<file path="config.mk">
export PLATFORM = asap7
export DESIGN_NAME = fpu_fix2real
export DESIGN_NICKNAME = d
export VERILOG_FILES = /design/src/rtl/fpu_pack.sv /design/src/rtl/fpu_lzc.sv /design/src/rtl/fpu_fix2real.sv
export SDC_FILE = /design/constraint.sdc
export NUM_CORES = 1
export LEC_CHECK = 0
export BUFFER_PORTS_ARGS = -buffer_cell BUFx3_ASAP7_75t_R
export CAP_MARGIN = 40
export CORE_ASPECT_RATIO = 1.4
export CORE_UTILIZATION = 45
export CORNER = WC
export CTS_CLUSTER_DIAMETER = 8
export CTS_CLUSTER_SIZE = 10
export DETAILED_ROUTE_END_ITERATION = 8
export HOLD_SLACK_MARGIN = 2.0
export PLACE_DENSITY = 0.75
export REMOVE_ABC_BUFFERS = 1
export SYNTH_ARGS = -nofsm -noshare
export SYNTH_HDL_FRONTEND = slang
export SYNTH_HIERARCHICAL = 1
export SYNTH_MINIMUM_KEEP_SIZE = 0
export SYNTH_SLANG_ARGS = --single-unit
export TNS_END_PERCENT = 10
</file>
<file path="constraint.sdc">
# times in ps, capacitances in fF
create_clock -name clk -period 847 [get_ports clk]
set_clock_uncertainty 15 [all_clocks]
set_input_delay 169.4 -clock clk [delete_from_list [all_inputs] [get_ports clk]]
set_output_delay 169.4 -clock clk [all_outputs]
set_load 1 [all_outputs]
</file>
<file path="src/rtl/fpu_pack.sv">
// Shared FPU definitions: real_t single-precision layout, exponent bias and
// the fixed-to-real pipeline stage record.
package fpu_pack;

  localparam int BW_EXPN      = 8;
  localparam int BW_FRAC      = 23;
  localparam int BW_DATA      = 1 + BW_EXPN + BW_FRAC;
  localparam int EXP_BASE     = 127;
  localparam int LAT_FIX2REAL = 3;

  // Widest legal fixed-point input; the S2->S3 record is sized for it.
  localparam int BW_INT_MAX   = 64;
  localparam int BW_EXPS      = BW_EXPN + 2;

  typedef struct packed {
    logic               sign;
    logic [BW_EXPN-1:0] expn;
    logic [BW_FRAC-1:0] frac;
  } real_t;

  // norm is left-justified in BW_INT_MAX bits so one record type serves
  // every BW_INT; the unused low bits are always zero.
  typedef struct packed {
    logic                      sign;
    logic                      zero;
    logic signed [BW_EXPS-1:0] expn;
    logic [BW_INT_MAX-1:0]     norm;
  } fix2real_norm_t;

  function automatic real_t pack_real(input logic sign,
                                      input logic [BW_EXPN-1:0] expn,
                                      input logic [BW_FRAC-1:0] frac);
    real_t r;
    r.sign = sign;
    r.expn = expn;
    r.frac = frac;
    return r;
  endfunction

endpackage

</file>
<file path="src/rtl/fpu_lzc.sv">
// Combinational leading-zero counter; count equals WIDTH for an all-zero
// input.
module fpu_lzc #(
  parameter int unsigned WIDTH = 32,
  localparam int unsigned CW   = $clog2(WIDTH) + 1
) (
  input  logic [WIDTH-1:0] data,
  output logic [CW-1:0]    count
);

  // Scanning upward lets the highest set bit write last and win.
  always_comb begin
    count = CW'(WIDTH);
    for (int unsigned i = 0; i < WIDTH; i++) begin
      if (data[i]) count = CW'(WIDTH - 1 - i);
    end
  end

endmodule

</file>
<file path="src/rtl/fpu_fix2real.sv">
// Three-stage signed fixed-point to real_t converter with valid/ready
// handshake. Optional out_inexact port under `FPU_FIX2REAL_STATUS_EN.
module fpu_fix2real
  import fpu_pack::*;
#(
  parameter int BW_INT    = 32,
  parameter int FRAC_BITS = 0
) (
  input  logic               clk,
  input  logic               rst_n,
  input  logic               in_valid,
  output logic               in_ready,
  input  logic [BW_INT-1:0]  in_data,
  output logic               out_valid,
  input  logic               out_ready,
  output logic [BW_DATA-1:0] out_data
`ifdef FPU_FIX2REAL_STATUS_EN
  ,
  output logic               out_inexact
`endif
);

  localparam int LZW     = $clog2(BW_INT) + 1;
  localparam int EXP_MIN = EXP_BASE - FRAC_BITS;
  localparam int EXP_MAX = EXP_BASE + BW_INT - FRAC_BITS;
  localparam int REST_W  = BW_INT_MAX - BW_FRAC - 2;
  localparam logic signed [BW_EXPS-1:0] EXP_TOP =
    BW_EXPS'(EXP_BASE + BW_INT - 1 - FRAC_BITS);

  if (BW_INT < 2 || BW_INT > BW_INT_MAX) begin : g_bad_bw_int
    $error("fpu_fix2real: BW_INT out of range 2..%0d", BW_INT_MAX);
  end
  if (FRAC_BITS < 0 || FRAC_BITS > BW_INT - 1) begin : g_bad_frac_bits
    $error("fpu_fix2real: FRAC_BITS out of range 0..BW_INT-1");
  end
  if (EXP_MIN < 1 || EXP_MAX > 254) begin : g_bad_exp_range
    $error("fpu_fix2real: exponent range leaves the normal range 1..254");
  end

  logic en;

  logic              s1_valid_q, s1_valid_d;
  logic              s1_sign_q, s1_sign_d;
  logic [BW_INT-1:0] s1_mag_q, s1_mag_d;

  logic              s2_valid_q, s2_valid_d;
  fix2real_norm_t    s2_q, s2_d;
  logic [LZW-1:0]    lz;
  logic [BW_INT-1:0] norm;

  logic              out_valid_q, out_valid_d;
  real_t             out_data_q, out_data_d;
  logic              inexact_d;

  logic                      lead;
  logic [BW_FRAC-1:0]        mant;
  logic                      guard;
  logic [REST_W-1:0]         rest;
  logic                      sticky;
  logic                      rnd_up;
  logic                      is_zero;
  logic [BW_FRAC:0]          mant_rnd;
  logic signed [BW_EXPS-1:0] expn_rnd;
  real_t                     res;
  logic                      unused_expn_hi;

  always_comb begin
    en       = !out_valid_q || out_ready;
    in_ready = en;
  end

  // S1: sign/magnitude; negating the most-negative value wraps to 2^(BW_INT-1).
  always_comb begin
    s1_valid_d = s1_valid_q;
    s1_sign_d  = s1_sign_q;
    s1_mag_d   = s1_mag_q;
    if (en) begin
      s1_valid_d = in_valid;
      s1_sign_d  = in_data[BW_INT-1];
      s1_mag_d   = in_data[BW_INT-1] ? (~in_data + BW_INT'(1)) : in_data;
    end
  end

  fpu_lzc #(.WIDTH(BW_INT)) u_lzc (
    .data  (s1_mag_q),
    .count (lz)
  );

  // S2: normalize and pre-compute the unrounded exponent.
  always_comb begin
    norm       = s1_mag_q << lz;
    s2_valid_d = s2_valid_q;
    s2_d       = s2_q;
    if (en) begin
      s2_valid_d = s1_valid_q;
      s2_d.sign  = s1_sign_q;
      s2_d.zero  = (s1_mag_q == '0);
      s2_d.expn  = EXP_TOP - $signed(BW_EXPS'(lz));
      s2_d.norm  = BW_INT_MAX'(norm) << (BW_INT_MAX - BW_INT);
    end
  end

  // S3: round to nearest even and pack. The exponent range is proven legal
  // at elaboration, so only its low BW_EXPN bits reach the output.
  always_comb begin
    {lead, mant, guard, rest} = s2_q.norm;
    sticky   = |rest;
    rnd_up   = guard && (sticky || mant[0]);
    mant_rnd = {1'b0, mant} + (BW_FRAC+1)'(rnd_up);
    expn_rnd = s2_q.expn + $signed({{(BW_EXPS-1){1'b0}}, mant_rnd[BW_FRAC]});
    unused_expn_hi = ^expn_rnd[BW_EXPS-1:BW_EXPN];
    is_zero  = s2_q.zero || !lead;
    res      = pack_real(s2_q.sign, expn_rnd[BW_EXPN-1:0], mant_rnd[BW_FRAC-1:0]);
    if (is_zero) res = '0;
    inexact_d = !is_zero && (guard || sticky);

    out_valid_d = out_valid_q;
    out_data_d  = out_data_q;
    if (en) begin
      out_valid_d = s2_valid_q;
      out_data_d  = res;
    end
  end

  always_ff @(posedge clk) begin
    if (!rst_n) begin
      s1_valid_q  <= 1'b0;
      s1_sign_q   <= 1'b0;
      s1_mag_q    <= '0;
      s2_valid_q  <= 1'b0;
      s2_q        <= '0;
      out_valid_q <= 1'b0;
      out_data_q  <= '0;
    end else begin
      s1_valid_q  <= s1_valid_d;
      s1_sign_q   <= s1_sign_d;
      s1_mag_q    <= s1_mag_d;
      s2_valid_q  <= s2_valid_d;
      s2_q        <= s2_d;
      out_valid_q <= out_valid_d;
      out_data_q  <= out_data_d;
    end
  end

  assign out_valid = out_valid_q;
  assign out_data  = out_data_q;

`ifdef FPU_FIX2REAL_STATUS_EN
  logic out_inexact_q, out_inexact_d;

  always_comb begin
    out_inexact_d = out_inexact_q;
    if (en) out_inexact_d = inexact_d;
  end

  always_ff @(posedge clk) begin
    if (!rst_n) out_inexact_q <= 1'b0;
    else        out_inexact_q <= out_inexact_d;
  end

  assign out_inexact = out_inexact_q;
`else
  logic unused_inexact;
  assign unused_inexact = inexact_d;
`endif

endmodule

</file>
==> results of run 1 <==
path summary, 6_finish.rpt:
path / from / endpoint / slack (ps)
setup reg to reg: s1_mag_q[3]$_SDFFE_PN0P_ / mant[19]$_SDFFE_PN0P_ / 22
setup / recovery: s1_mag_q[3]$_SDFFE_PN0P_ / mant[19]$_SDFFE_PN0P_ / 22
hold / removal: s2_valid_q$_SDFFE_PN0P_ / out_valid$_SDFFE_PN0P_ / 61
hold reg to reg: s2_valid_q$_SDFFE_PN0P_ / out_valid$_SDFFE_PN0P_ / 61
stage by stage:
stage / cells / instance area, um^2 / power [mW] / TNS [ps] / hold slack (ps)
finish: 1160 / 124 / 0.415 / 0 / 61.1
global route: 1160 / 124 / 0.428 / 0 / 63.0
CTS: 1160 / 124 / 0.413 / 0 / 60.9
detailed placement: 1144 / 122 / 0.350 / 0 / 68.6
global placement: 1144 / 122 / 0.349 / 0 / 68.1
floorplan: 902 / 109 / 0.317 / -26215 / 65.9
cells in the final DEF, fill, tap and decap left out, types with 6 or more instances in the layout:
master	Yosys	final
INVx1	121	120
DFFHQNx1	110	110
OA21x2	102	102
OA211x2	84	84
NAND2x1	78	78
BUFx3	4	73
OR3x1	59	59
AO32x1	50	50
AO21x1	44	44
AND2x2	40	40
NOR2x1	28	28
BUFx2	111	25
OR2x2	24	24
XNOR2x2	22	22
OR4x1	19	19
XOR2x2	19	19
AO22x1	15	15
OAI21x1	14	14
OAI22x1	13	13
AND3x1	12	12
AOI21x1	11	11
BUFx4	0	9
OR5x1	8	8
AND4x1	6	6
routing by layer:
layer  wire length (um)  vias to the layer above  share of wire (%)  track usage [%]
M1                    -                     3558                  -                -
M2                  888                     4791                 36             18.6
M3                 1340                      392                 55             20.0
M4                  156                       51                6.4             1.61
M5                   53                        0                2.2             2.20
M6                    0                        0                  0                0
M7                    0                        -                  0                0
report_power, final:
group | internal, mW | switching [mW] | leakage [nW]
Combinational | 0.0989 | 0.0887 | 1140
Sequential | 0.144 | 0.0145 | 300
Clock | 0.0209 | 0.0471 | 30.8
Total | 0.263 | 0.150 | 1470
final cells by class:
type / instances / area, um^2
Inverter: 122 / 5.66
Clock inverter: 7 / 1.39
Tap cell: 140 / 4.08
Multi-Input combinational cell: 670 / 71.2
Timing Repair Buffer: 102 / 8.73
Clock buffer: 9 / 0.919
Sequential cell: 110 / 32.1
Fill cell: 1434 / 133
flip-flops by register name, summed over array words and instances, names as in the netlist:
| name | flops |
|---|---|
| mant | 23 |
| s2_q | 10 |
| out_data | 32 |
| s2_valid_q | 1 |
| lead | 1 |
| s1_mag_q | 32 |
| out_valid | 1 |
| guard | 1 |
| s1_sign_q | 1 |
| s1_valid_q | 1 |
| rest | 7 |
cells in the mapped netlist (14+ instances only):
cell type  instances  share of area, %
XNOR2x2           22               3.0
OR4x1             19               1.7
AO21x1            44               3.3
OA211x2           84               8.4
NOR2x1            28               2.1
AO32x1            50               5.0
AND2x2            40               3.0
OAI21x1           14               1.4
NAND2x1           78               5.8
AO22x1            15               1.7
XOR2x2            19               2.6
BUFx2            111               6.9
OR2x2             24               1.8
DFFHQNx1         110                27
OR3x1             59               4.4
INVx1            121               4.5
OA21x2           102               8.9
kinds of logic after synthesis:
kind of cell    count (synthesis)
compound gates                347
xor+xnor                       42
buf+inv                       237
flops                         110
simple gates                  281
critical path: stages (launching register included):
cell	delay (ps)
DFFHQNx1	90
INVx1	46
BUFx2	53
NOR2x1	17
AO21x1	29
AO21x1	31
AO21x1	32
AOI211x1	25
OR3x1	51
AOI211x1	23
OA211x2	59
BUFx3	72
NAND2x1	35
OA211x2	65
AO21x1	39
OA21x2	40
OA211x2	49
AO32x1	48
==> results list, run 1 <==
- The run finished with clean final reports.
- Routed wire length per instance: 2.10 um
- TritonCTS created 9 clock buffers.
* Clock-pin slew on the worst setup and hold paths: 57 ps
* Total wire length: 2.44 mm
- In this run the horizontal extent of the chip is 15.6 um.
- After clock tree synthesis, the flow added hold-fix buffers numbering 0.
- TritonCTS built the clock tree.
- CP max FO: 26
- Setup crit end kind: flop
- Max-Slew Margin vs Limit: 30.1%
- At the end of the flow the core is filled with cells to 48.2%.
- Time the final worst path needs with I/O delays and setup: 825 ps
- Along the worst hold path, the cell count comes to 1.
- Number of storage elements in the synthesis netlist: 110
* Cell count of the worst reg-to-reg path: 17
* Clock network latency to the later pin of the worst-skew pair: 106 ps
- The floorplan step set the die height to 21.1 um.
* GRT Residual Overflow: 0
- Predominant post-synthesis flop cell: DFFHQNx1
* Placed wire-length estimate after detailed placement: 1.91 mm
- Die outline area: 330 um^2
- Setup violations remaining at the end of the flow were counted as 0.
- Count of warnings emitted by yosys: 33
* Detailed Route Iter0 Violations: 280
- Final weighted congestion in routability-driven placement: 0.606
* # H-tree levels: 3
- The via count of the first global-routing pass came to 7974.
- Hold/Removal Path Class: flop to flop
* Fraction of the mapped netlist area in adder cells: 0%
* Actual transition at the worst max-transition pin: 224 ps
- The hold violation count in the final report was 0.
- Once the clock tree was built, the resizer swapped 0 gates to a different size.
- Gate count after technology mapping: 1017
- Fraction of layout cells with a size suffix above 1: 40.9%
- STA classifies the critical path startpoint as a flop.
- Across all layers, the routed design uses 8792 vias.
- Via density per instance: 7.58
- In this run the power density over the cells is 3350 nW/um^2.
- After layout, the worst path uses 97.4% of the clock period.
- Xor-xnor portion of the synthesized cell area: 5.75%
- Port buffering added 69 buffers.
- Sequential elements use 27.3% of the synthesized area.
- In this run the post-CTS setup repair buffer count came out at 0.
- Number of iterations in the first detailed-routing pass: 4
- The analysis attributes to cell leakage a power of 1470 nW.
- The repair_antennas step left the layout with diodes totalling 0.
- The core region is 257 um^2.
- In the routed design, unresolved DRC markers number 0.
* Async SR Flop Fraction: 0%
- Average size of a mapped cell: 0.115 um^2
- Dominant combinational cell family by area after synthesis: compound AO/OA/AOI/OAI gates
- Entering global routing, the biggest net connects 89 pins.
* Crit path required time: 935 ps
- Setup slack of the critical path after layout: 22.3 ps
* Post-synthesis instance area: 117 um^2
* Routed Antenna Nets: 0
* Final Net Count: 1051
- Wire length of the first global-routing pass: 3.88 mm
* CTS Root Cell: BUFx4
* Initial core utilization: 45.6%
- Simple-gate area share of the yosys netlist: 21.7%
- Number of top-level pins: 70
* CTS Sinks: 110
- Number of cell rows: 70
- Global routing consumed, over all layers together, 8.84% of the routing resources.
- Count of unique library cells instantiated by Yosys: 34
* Area growth, synth to finish: 5.70%
- Maximum root-to-sink buffer count: 2
- The number of max-slew violations in the final report is 0.
- Highest Clock Rate: 1210 MHz
- The worst-case IR drop observed on VDD is 1110 uV.
- The setup path with the least slack is of type flop to flop.
* Compound-gate portion of the synthesized area: 33.2%
- Across the run, the number of max-cap violations was 0.
- Setup repair after global routing missed its margin: false
- Arrival @ worst endpoint: 913 ps
- OpenSTA, run right after detailed placement, puts the worst setup slack at 41.2 ps.
Power figures use the tool's default switching activity.
==> run 2, diff against run 1 <==
--- a/config.mk
+++ b/config.mk
@@ -5,6 +5,7 @@
 export SDC_FILE = /design/constraint.sdc
 export NUM_CORES = 1
 export LEC_CHECK = 0
+export ABC_AREA = 1
 export BUFFER_PORTS_ARGS = -buffer_cell BUFx3_ASAP7_75t_R
 export CAP_MARGIN = 40
 export CORE_ASPECT_RATIO = 1.4
==> run 2 against run 1 <==
Non-clock buffer count rose by 1. Die area increased by 9.1%. Highest routed layer unchanged. Core utilization grew 1.0 points. Global-route usage about the same. Total power increased by 0.27%. Cell count increased by 18%. Register-to-register slack lost 4 ps. Critical endpoint is now mant[3]$_SDFFE_PN0P_. First-iteration DRC count shrank 41%.
==> results list, run 2 <==
- Broken down by cell family, the worst path's largest delay share belongs to compound AO/OA/AOI/OAI gates.
- The most used flip-flop cell after synthesis is DFFHQNx1.
- The number of max-slew violations in the final report came to 0 (unchanged).
- The relative slew slack is 27.9% (-2.3 points).
* Detailed-route via count: 9265 (+5.4%)
- Vias in the first global route: 8805 (+10%)
- Number of storage elements in the synthesis netlist: 110 (unchanged)
* Post-synthesis instance area: 129 um^2 (+10%)
- The path class of the tightest hold or removal check is flop to flop.
* Final cycle utilization of the critical path: 97.9% (+0.51 points)
* Via density per instance: 6.78 (-11%)
- The most common cell in the synthesized netlist is INVx1.
- The power density over cell area is 2970 nW/um^2 (-11%).
- Slowest cell delay on critical path: 91 ps (about the same)
* Async SR Flop Fraction: 0% (unchanged)
- Number of buffers inserted for hold repair after clock tree synthesis: 0 (unchanged)
- Layout fillers: 1541 (+7.5%)
* Setup crit end kind: flop
* Detailed Route Iter0 Violations: 164 (-41%)
- Register cell area after layout: 32.1 um^2 (unchanged)
- The transition at the pin with the smallest max-transition slack was 231 ps (+7.28 ps).
* Worst Setup Start Kind: flop
* Most common cell on crit path: AOI21x1
* Fraction of the yosys area taken by sequential cells: 24.8% (-2.5 points)
- The HPWL after detailed placement was 2.06 mm (+8.0%).
- # H-tree levels: 3 (unchanged)
- Number of CTS-inserted buffers: 9 (unchanged)
- The number of top-level pins was 70 (unchanged).
* Number of cell rows: 74 (+5.7%)
- Maximum number of pins on one net before global-route repair: 56 (-37%)
- Dominant combinational cell family by area after synthesis: compound AO/OA/AOI/OAI gates
* Area taken by multi-input logic gates: 84.8 um^2 (+19%)
* Fraction of the mapped netlist area in adder cells: 0% (unchanged)
- The post-layout instance area came to 140 um^2 (+13%).
- Count of warnings emitted by yosys: 33 (unchanged)
- Final Net Count: 1250 (+19%)
- Wire length of the first global-routing pass: 4.15 mm (+7.0%)
- The top cell type's share of synthesized area came to 24.8% (-2.5 points).
- The diode insertion count for antenna repair is 0 (unchanged).
- Number of iterations in the first detailed-routing pass: 2 (-2)
- Core box area: 285 um^2 (+11%)
* Average size of a mapped cell: 0.111 um^2 (-3.6%)
- The number of clock sinks is 110 (unchanged).
* Maximum root-to-sink buffer count: 2 (unchanged)
* Setup repair after global routing missed its margin: true
- Setup slack of the critical path after layout: 18.0 ps (-4.29 ps)
- The area of the die came to 360 um^2 (+9.1%).
* Beginning of the worst hold path: s2_q[68]$_SDFFE_PN0P_
- Highest Clock Rate: 1210 MHz (-0.52%)
* Final hold violation count: 0 (unchanged)
* CP max FO: 22 (-15%)
- The ratio of cells with drive above 1 in the final layout was 26.8% (-14 points).
- Final weighted congestion in routability-driven placement: 0.574 (-5.2%)
- Leakage dissipation: 1580 nW (+7.4%)
- The buffering stage count on the worst path with inverters included came to 3 (unchanged).
- The worst register-to-register path begins at s1_mag_q[1]$_SDFFE_PN0P_.
* Worst setup path startpoint: s1_mag_q[1]$_SDFFE_PN0P_
- Global Route Usage Sum: 8.80% (-0.044 points)
- The critical path data required time came to 908 ps (-27 ps).
- Simple-gate area share of the yosys netlist: 29.5% (+7.8 points)
- The number of maximum-capacitance constraint violations came to 0 (unchanged).
* Xor-xnor portion of the synthesized cell area: 3.36% (-2.4 points)
* Top cell type by total area after synthesis: DFFHQNx1
- The clock latency of the later-clocked register in the worst-skew pair is 104 ps (-2 ps).
- Initial core utilization: 45.4% (-0.19 points)
- The library cells used most frequently in the layout, excluding fill and tap cells, are INVx1 (157), AOI21x1 (129), NAND2x1 (126), NOR2x1 (110), DFFHQNx1 (110).
* Count of unique library cells instantiated by Yosys: 38 (+12%)
- Worst setup path class: flop to flop
- The die width came to 16.3 um (+4.4%).
- TritonCTS built the clock tree.
- The DRC violation count after routing was 0 (unchanged).
- The area growth from synthesis to layout is 8.37%.
* Routed Antenna Nets: 0 (unchanged)
- The post-placement worst setup slack was 31.2 ps (-9.99 ps).
- Count of endpoints failing setup in the final report: 0 (unchanged)
- GRT Residual Overflow: 0 (unchanged)
- The complex-gate fraction of the synthesized area was 32.6% (-0.60 points).
- Worst-case vdd ir drop: 1270 uV (+15%)
- Run status: completed
* Gate count after technology mapping: 1163 (+14%)
- Buffers added on ports: 69 (unchanged)
- Most frequent standard cell in the layout excluding fill and tap cells: INVx1
- The final critical delay including setup and external delays was 829 ps (+4.29 ps).
- The total cell area at the placement stage was 137 um^2 (+13%).
- The die height is 22.1 um (+4.5%).
* Total wire length: 2.54 mm (+4.1%)
* Largest cells by area after synthesis: DFFHQNx1 (25%), AOI21x1 (12%), NAND2x1 (8.5%), NOR2x1 (7.4%), OAI21x1 (6.7%)
- The commonest cells after synthesis are INVx1 (161), AOI21x1 (129), NAND2x1 (126), DFFHQNx1 (110), NOR2x1 (110).
* Routed wire length per instance: 1.85 um (-12%)
- The clock input transition at the sequential cells of the worst setup and hold paths came to 55 ps (-2 ps).
- CTS Root Cell: BUFx4
* Cell with the largest stage delay on the worst path: DFFHQNx1
* Arrival @ worst endpoint: 890 ps (-22 ps)
run 2: cell types whose count changed after synthesis, sizes merged, moves of 26 or more:
cell   previous run  this run
AO32             50         9
NAND2            78       129
AND2             40        66
BUF             115        63
AOI21            11       129
OAI21            14        74
OA211            84         3
NOR2             28       117
AO21             44        76
INV             121       168
OR3              60        26
run 2: path summary, 6_finish.rpt:
path                                         endpoint  slack, ps  depth (start not counted)
worst max-delay path             mant[3]$_SDFFE_PN0P_         18                         26
worst max register to register   mant[3]$_SDFFE_PN0P_         18                         26
worst min register to register  s2_q[68]$_SDFFE_PN0P_         72                          1
worst min-delay path            s2_q[68]$_SDFFE_PN0P_         72                          1
run 2: where the power goes:
part / internal [mW] / total (mW) / switching [mW]
Sequential: 0.141 / 0.153 / 0.0121
Combinational: 0.0836 / 0.195 / 0.110
Clock: 0.0218 / 0.0675 / 0.0456
run 2: repair_timing:
action / 4_1_cts / 5_1_grt
setup buffers: 0 / 1
resized for setup: 0 / 2
setup endpoints to repair: 0 / 25
run 2: cells by family (layout without fill, tap and decap cells):
kind of cell              count (synthesis)  after routing
AOI/OAI and AO/OA                       385            385
xor gates and xnor gates                 27             27
buffers and inverters                   231            287
DFF                                     110            110
and+or+nand+nor                         410            410
run 2: worst reg2reg max path, stage delays in order (launching register included):
cell and delay [ps]:
DFFHQNx1 91, INVx1 24, INVx1 17, AOI21x1 20, OAI21x1 18, AOI21x1 23
OAI21x1 19, AOI21x1 22, OAI21x1 19, AOI21x1 22, OAI21x1 20, AOI21x1 22
OAI21x1 18, AOI21x1 22, OAI21x1 19, AOI21x1 22, OAI21x1 19, NAND2x1 20
AOI21x1 29, BUFx6f 50, AND2x4 43, AO21x1 43, OR2x2 42, AOI21x1 26
NOR2x1 36, OR3x1 60, AOI21x1 20
run 2: per-stage QoR:
stage,hold slack (ps),power [mW],cells,utilization (%),TNS (ps)
2_1_floorplan,67.6,0.326,1100,-,-10776
3_3_place_gp,70.4,0.351,1350,48.3,0
3_5_place_dp,71.3,0.353,1350,48.3,0
4_1_cts,68.6,0.416,1366,49.2,0
5_1_grt,65.4,0.431,1367,49.2,-75.7
6_report,71.9,0.416,1367,49.2,0
run 2: per-layer routing:
metal | GRT usage [%] | wire length, um | vias to the layer above
M1 | - | - | 3889
M2 | 17.2 | 885 | 5037
M3 | 21.3 | 1480 | 301
M4 | 1.74 | 130 | 38
M5 | 1.61 | 36 | 0
M6 | 0 | 0 | 0
M7 | 0 | 0 | -
run 2: cell type report:
| type | instances | area share, % |
|---|---|---|
| Clock buffer | 10 | 0.738 |
| Clock inverter | 6 | 1.10 |
| Inverter | 168 | 5.38 |
| Multi-Input combinational cell | 822 | 60.5 |
| Sequential cell | 110 | 22.9 |
| Tap cell | 148 | 3.08 |
| Timing Repair Buffer | 103 | 6.37 |
==> run 3, diff against run 2 <==
--- a/config.mk
+++ b/config.mk
@@ -9,13 +9,13 @@
 export BUFFER_PORTS_ARGS = -buffer_cell BUFx3_ASAP7_75t_R
 export CAP_MARGIN = 40
 export CORE_ASPECT_RATIO = 1.4
-export CORE_UTILIZATION = 45
+export CORE_UTILIZATION = 56
 export CORNER = WC
 export CTS_CLUSTER_DIAMETER = 8
 export CTS_CLUSTER_SIZE = 10
 export DETAILED_ROUTE_END_ITERATION = 8
 export HOLD_SLACK_MARGIN = 2.0
-export PLACE_DENSITY = 0.75
+export PLACE_DENSITY = 0.88
 export REMOVE_ABC_BUFFERS = 1
 export SYNTH_ARGS = -nofsm -noshare
 export SYNTH_HDL_FRONTEND = slang
==> run 3 against run 2 <==
Cell count is 1.6% lower. Routed wire length decreased by 4.3%. Clock-buffer cell count is 1 lower. Global-route usage grew 1.3 points. Highest routed layer unchanged.
==> results list, run 3 (synthesis results as in run 2) <==
- The run finished with clean final reports.
- The total congestion overflow after global routing is 0 (unchanged).
* Time the final worst path needs with I/O delays and setup: 827 ps (-2.28 ps)
* Routed Antenna Nets: 0 (unchanged)
- Final weighted congestion in routability-driven placement: 0.592 (+3.1%)
- The power density over cell area was 2970 nW/um^2 (about the same).
- Fin. max-slew vios: 0 (unchanged)
- The endpoint identified for the worst register-to-register timing path is mant[13]$_SDFFE_PN0P_.
* Core box area: 228 um^2 (-20%)
* Reg-to-reg critical path startpoint: s1_mag_q[1]$_SDFFE_PN0P_
- The peak supply drop is 1100 uV (-13%).
- Setup repair after global routing could not meet its margin everywhere.
* Clock network latency to the later pin of the worst-skew pair: 105 ps (about the same)
* Cell count of the worst reg-to-reg path: 27 (+3.8%)
* Via density per instance: 6.90 (+1.7%)
- The transition at the pin with the smallest max-transition slack was 265 ps (+33.7 ps).
- Number of CTS-inserted buffers: 9 (unchanged)
* Final cycle utilization of the critical path: 97.6% (-0.27 points)
- The global routing usage summed across all routing layers came to 10.1% (+1.3 points).
- DIE HEIGHT: 20.0 um (-9.4%)
- Wire length of the first global-routing pass: 4.01 mm (-3.3%)
- The via count of the first global-routing pass was 9072 (+3.0%).
- The pin count of the biggest net entering global routing was 60 (+7.1%).
- Crit path required time: 909 ps (about the same)
- The HPWL after detailed placement was 1.97 mm (-4.2%).
- The number of detailed-routing iterations run before antenna repair was 4 (+2).
* Area of all placed cells without fillers: 140 um^2 (-0.36%)
- The clock input transition at the sequential cells of the worst setup and hold paths was 52 ps (-3 ps).
* Area growth, synth to finish: 7.98%
- The standby leakage power came to 1580 nW (-0.25%).
* Detailed Route Iter0 Violations: 172 (+4.9%)
- The minimum hold slack is 68.7 ps (-3.18 ps).
* CTS Root Cell: BUFx4
* CTS Sinks: 110 (unchanged)
* Buffers added on ports: 69 (unchanged)
- Max-Slew Margin vs Limit: 17.3% (-11 points)
- The H-tree depth was 3 (unchanged).
- Final Net Count: 1244 (-0.48%)
- Detailed-route via count: 9274 (+0.097%)
- The DRC violation count after routing is 0 (unchanged).
- Most frequent standard cell in the layout excluding fill and tap cells: INVx1
- The count of standard-cell rows came to 66 (-11%).
- The initial core utilization is 56.7% (+11 points).
* Beginning of the worst hold path: in_data[29]
- Final hold violation count: 0 (unchanged)
* Clock power frac: 16.3% (about the same)
- The worst setup path is of the flop to flop kind.
- The portion of total power attributed to sequential cells was 37.0% (about the same).
- The slack of the worst reg-to-reg path came to 20 ps (+2 ps).
* Internal cell power: 245 uW (-0.65%)
* Area after DPL: 137 um^2 (-0.56%)
- Total wire length: 2.43 mm (-4.3%)
- The worst-path maximum fanout was 22 (unchanged).
- The min-delay analysis places its worst path in the category input pin to flop.
- Maximum root-to-sink buffer count: 2 (unchanged)
* Arrival @ worst endpoint: 889 ps (about the same)
- Die X-Extent: 14.8 um (-9.1%)
- Count of endpoints failing setup in the final report: 0 (unchanged)
* Core utilization of the finished layout: 61.3% (+12 points)
* Commonest cells after routing, fill and taps aside: INVx1 (157), AOI21x1 (129), NAND2x1 (126), NOR2x1 (110), DFFHQNx1 (110)
* Worst-case hold path end point: s1_mag_q[29]$_SDFFE_PN0P_
* Gate power share: 46.7% (-0.2 points)
- Highest Clock Rate: 1210 MHz (+0.28%)
* Die outline area: 297 um^2 (-18%)
* Worst Setup Start Kind: flop
* Setup crit end kind: flop
- The power after layout came to 415 uW (-0.35%).
* Number of top-level pins: 70 (unchanged)
- The net load switching power came to 168 uW (about the same).
- CTS tree: built
- Diodes inserted: 0 (unchanged)
- Fraction of layout cells with a size suffix above 1: 26.5% (-0.28 points)
- Routed wire length per instance: 1.80 um (-2.7%)
- The switching share of total power is 40.6% (+0.18 points).
* Layout fillers: 1210 (-21%)
* Max-capacitance violation count: 0 (unchanged)
- Worst hold path cell count: 3 (+2)
run 3: how the worst max path moves through the flow:
stage / start / depth (start not counted) / slack, ps / to
floorplan: s1_mag_q[0]$_SDFFE_PN0P_ / 25 / -310 / mant[17]$_SDFFE_PN0P_
global placement: s1_mag_q[2]$_SDFFE_PN0P_ / 26 / 39 / mant[15]$_SDFFE_PN0P_
detailed placement: s1_mag_q[2]$_SDFFE_PN0P_ / 26 / 25 / mant[15]$_SDFFE_PN0P_
CTS: s1_mag_q[2]$_SDFFE_PN0P_ / 26 / 19 / guard$_SDFFE_PN0P_
global route: s1_mag_q[1]$_SDFFE_PN0P_ / 28 / -15 / mant[17]$_SDFFE_PN0P_
finish: s1_mag_q[1]$_SDFFE_PN0P_ / 27 / 20 / mant[13]$_SDFFE_PN0P_
run 3: what timing repair did:
item / 4_1_cts / 5_1_grt
gates resized for setup: 0 / 4
hold buffers: 0 / 0
hold endpoints to repair: 0 / 0
endpoints found under the setup margin: 0 / 32
setup buffers: 0 / 1
run 3: metrics by stage:
stage                     std cells  setup WS (ps)  TNS [ps]
after detailed placement       1328           24.8         0
final                          1345           20.3         0
after CTS                      1344           19.0         0
after global placement         1328           39.3         0
after global routing           1345          -15.0      -170
after floorplan                1100           -310    -10776
run 3: power by group through the flow:
stage	clock network (mW)	logic, mW	registers [mW]
finish	0.0674	0.194	0.154
global route	0.0712	0.203	0.155
CTS	0.0677	0.193	0.154
detailed placement	0	0.192	0.159
global placement	0	0.190	0.159
floorplan	0	0.169	0.157
run 3: worst max-delay path: stages (launching register included):
cell,delay [ps]
DFFHQNx1,96
INVx1,27
INVx1,18
AOI21x1,20
OAI21x1,18
AOI21x1,23
OAI21x1,20
AOI21x1,21
OAI21x1,19
AOI21x1,21
OAI21x1,19
AOI21x1,22
OAI21x1,19
AOI21x1,22
OAI21x1,19
AOI21x1,22
OAI21x1,20
NAND2x1,20
AOI21x1,30
BUFx6f,51
AND2x4,36
AO21x1,42
OR2x2,45
NAND2x1,29
NAND3x1,30
AOI21x1,28
NAND2x1,23
AOI21x1,19
run 3: layout make-up:
class / count / area (um^2) / area share, %
Tap cell: 132 / 3.85 / 2.76
Clock buffer: 9 / 0.919 / 0.658
Sequential cell: 110 / 32.1 / 23.0
Clock inverter: 7 / 1.90 / 1.36
Inverter: 168 / 7.54 / 5.40
Timing Repair Buffer: 97 / 8.65 / 6.19
Multi-Input combinational cell: 822 / 84.8 / 60.7
run 3: routing by layer:
metal / wire length (um) / global-route usage [%] / up-vias
M7: 0 / 0 / -
M6: 0 / 0 / 0
M5: 79 / 3.23 / 0
M4: 130 / 1.44 / 56
M3: 1410 / 24.5 / 374
M2: 807 / 18.9 / 4967
M1: - / - / 3877
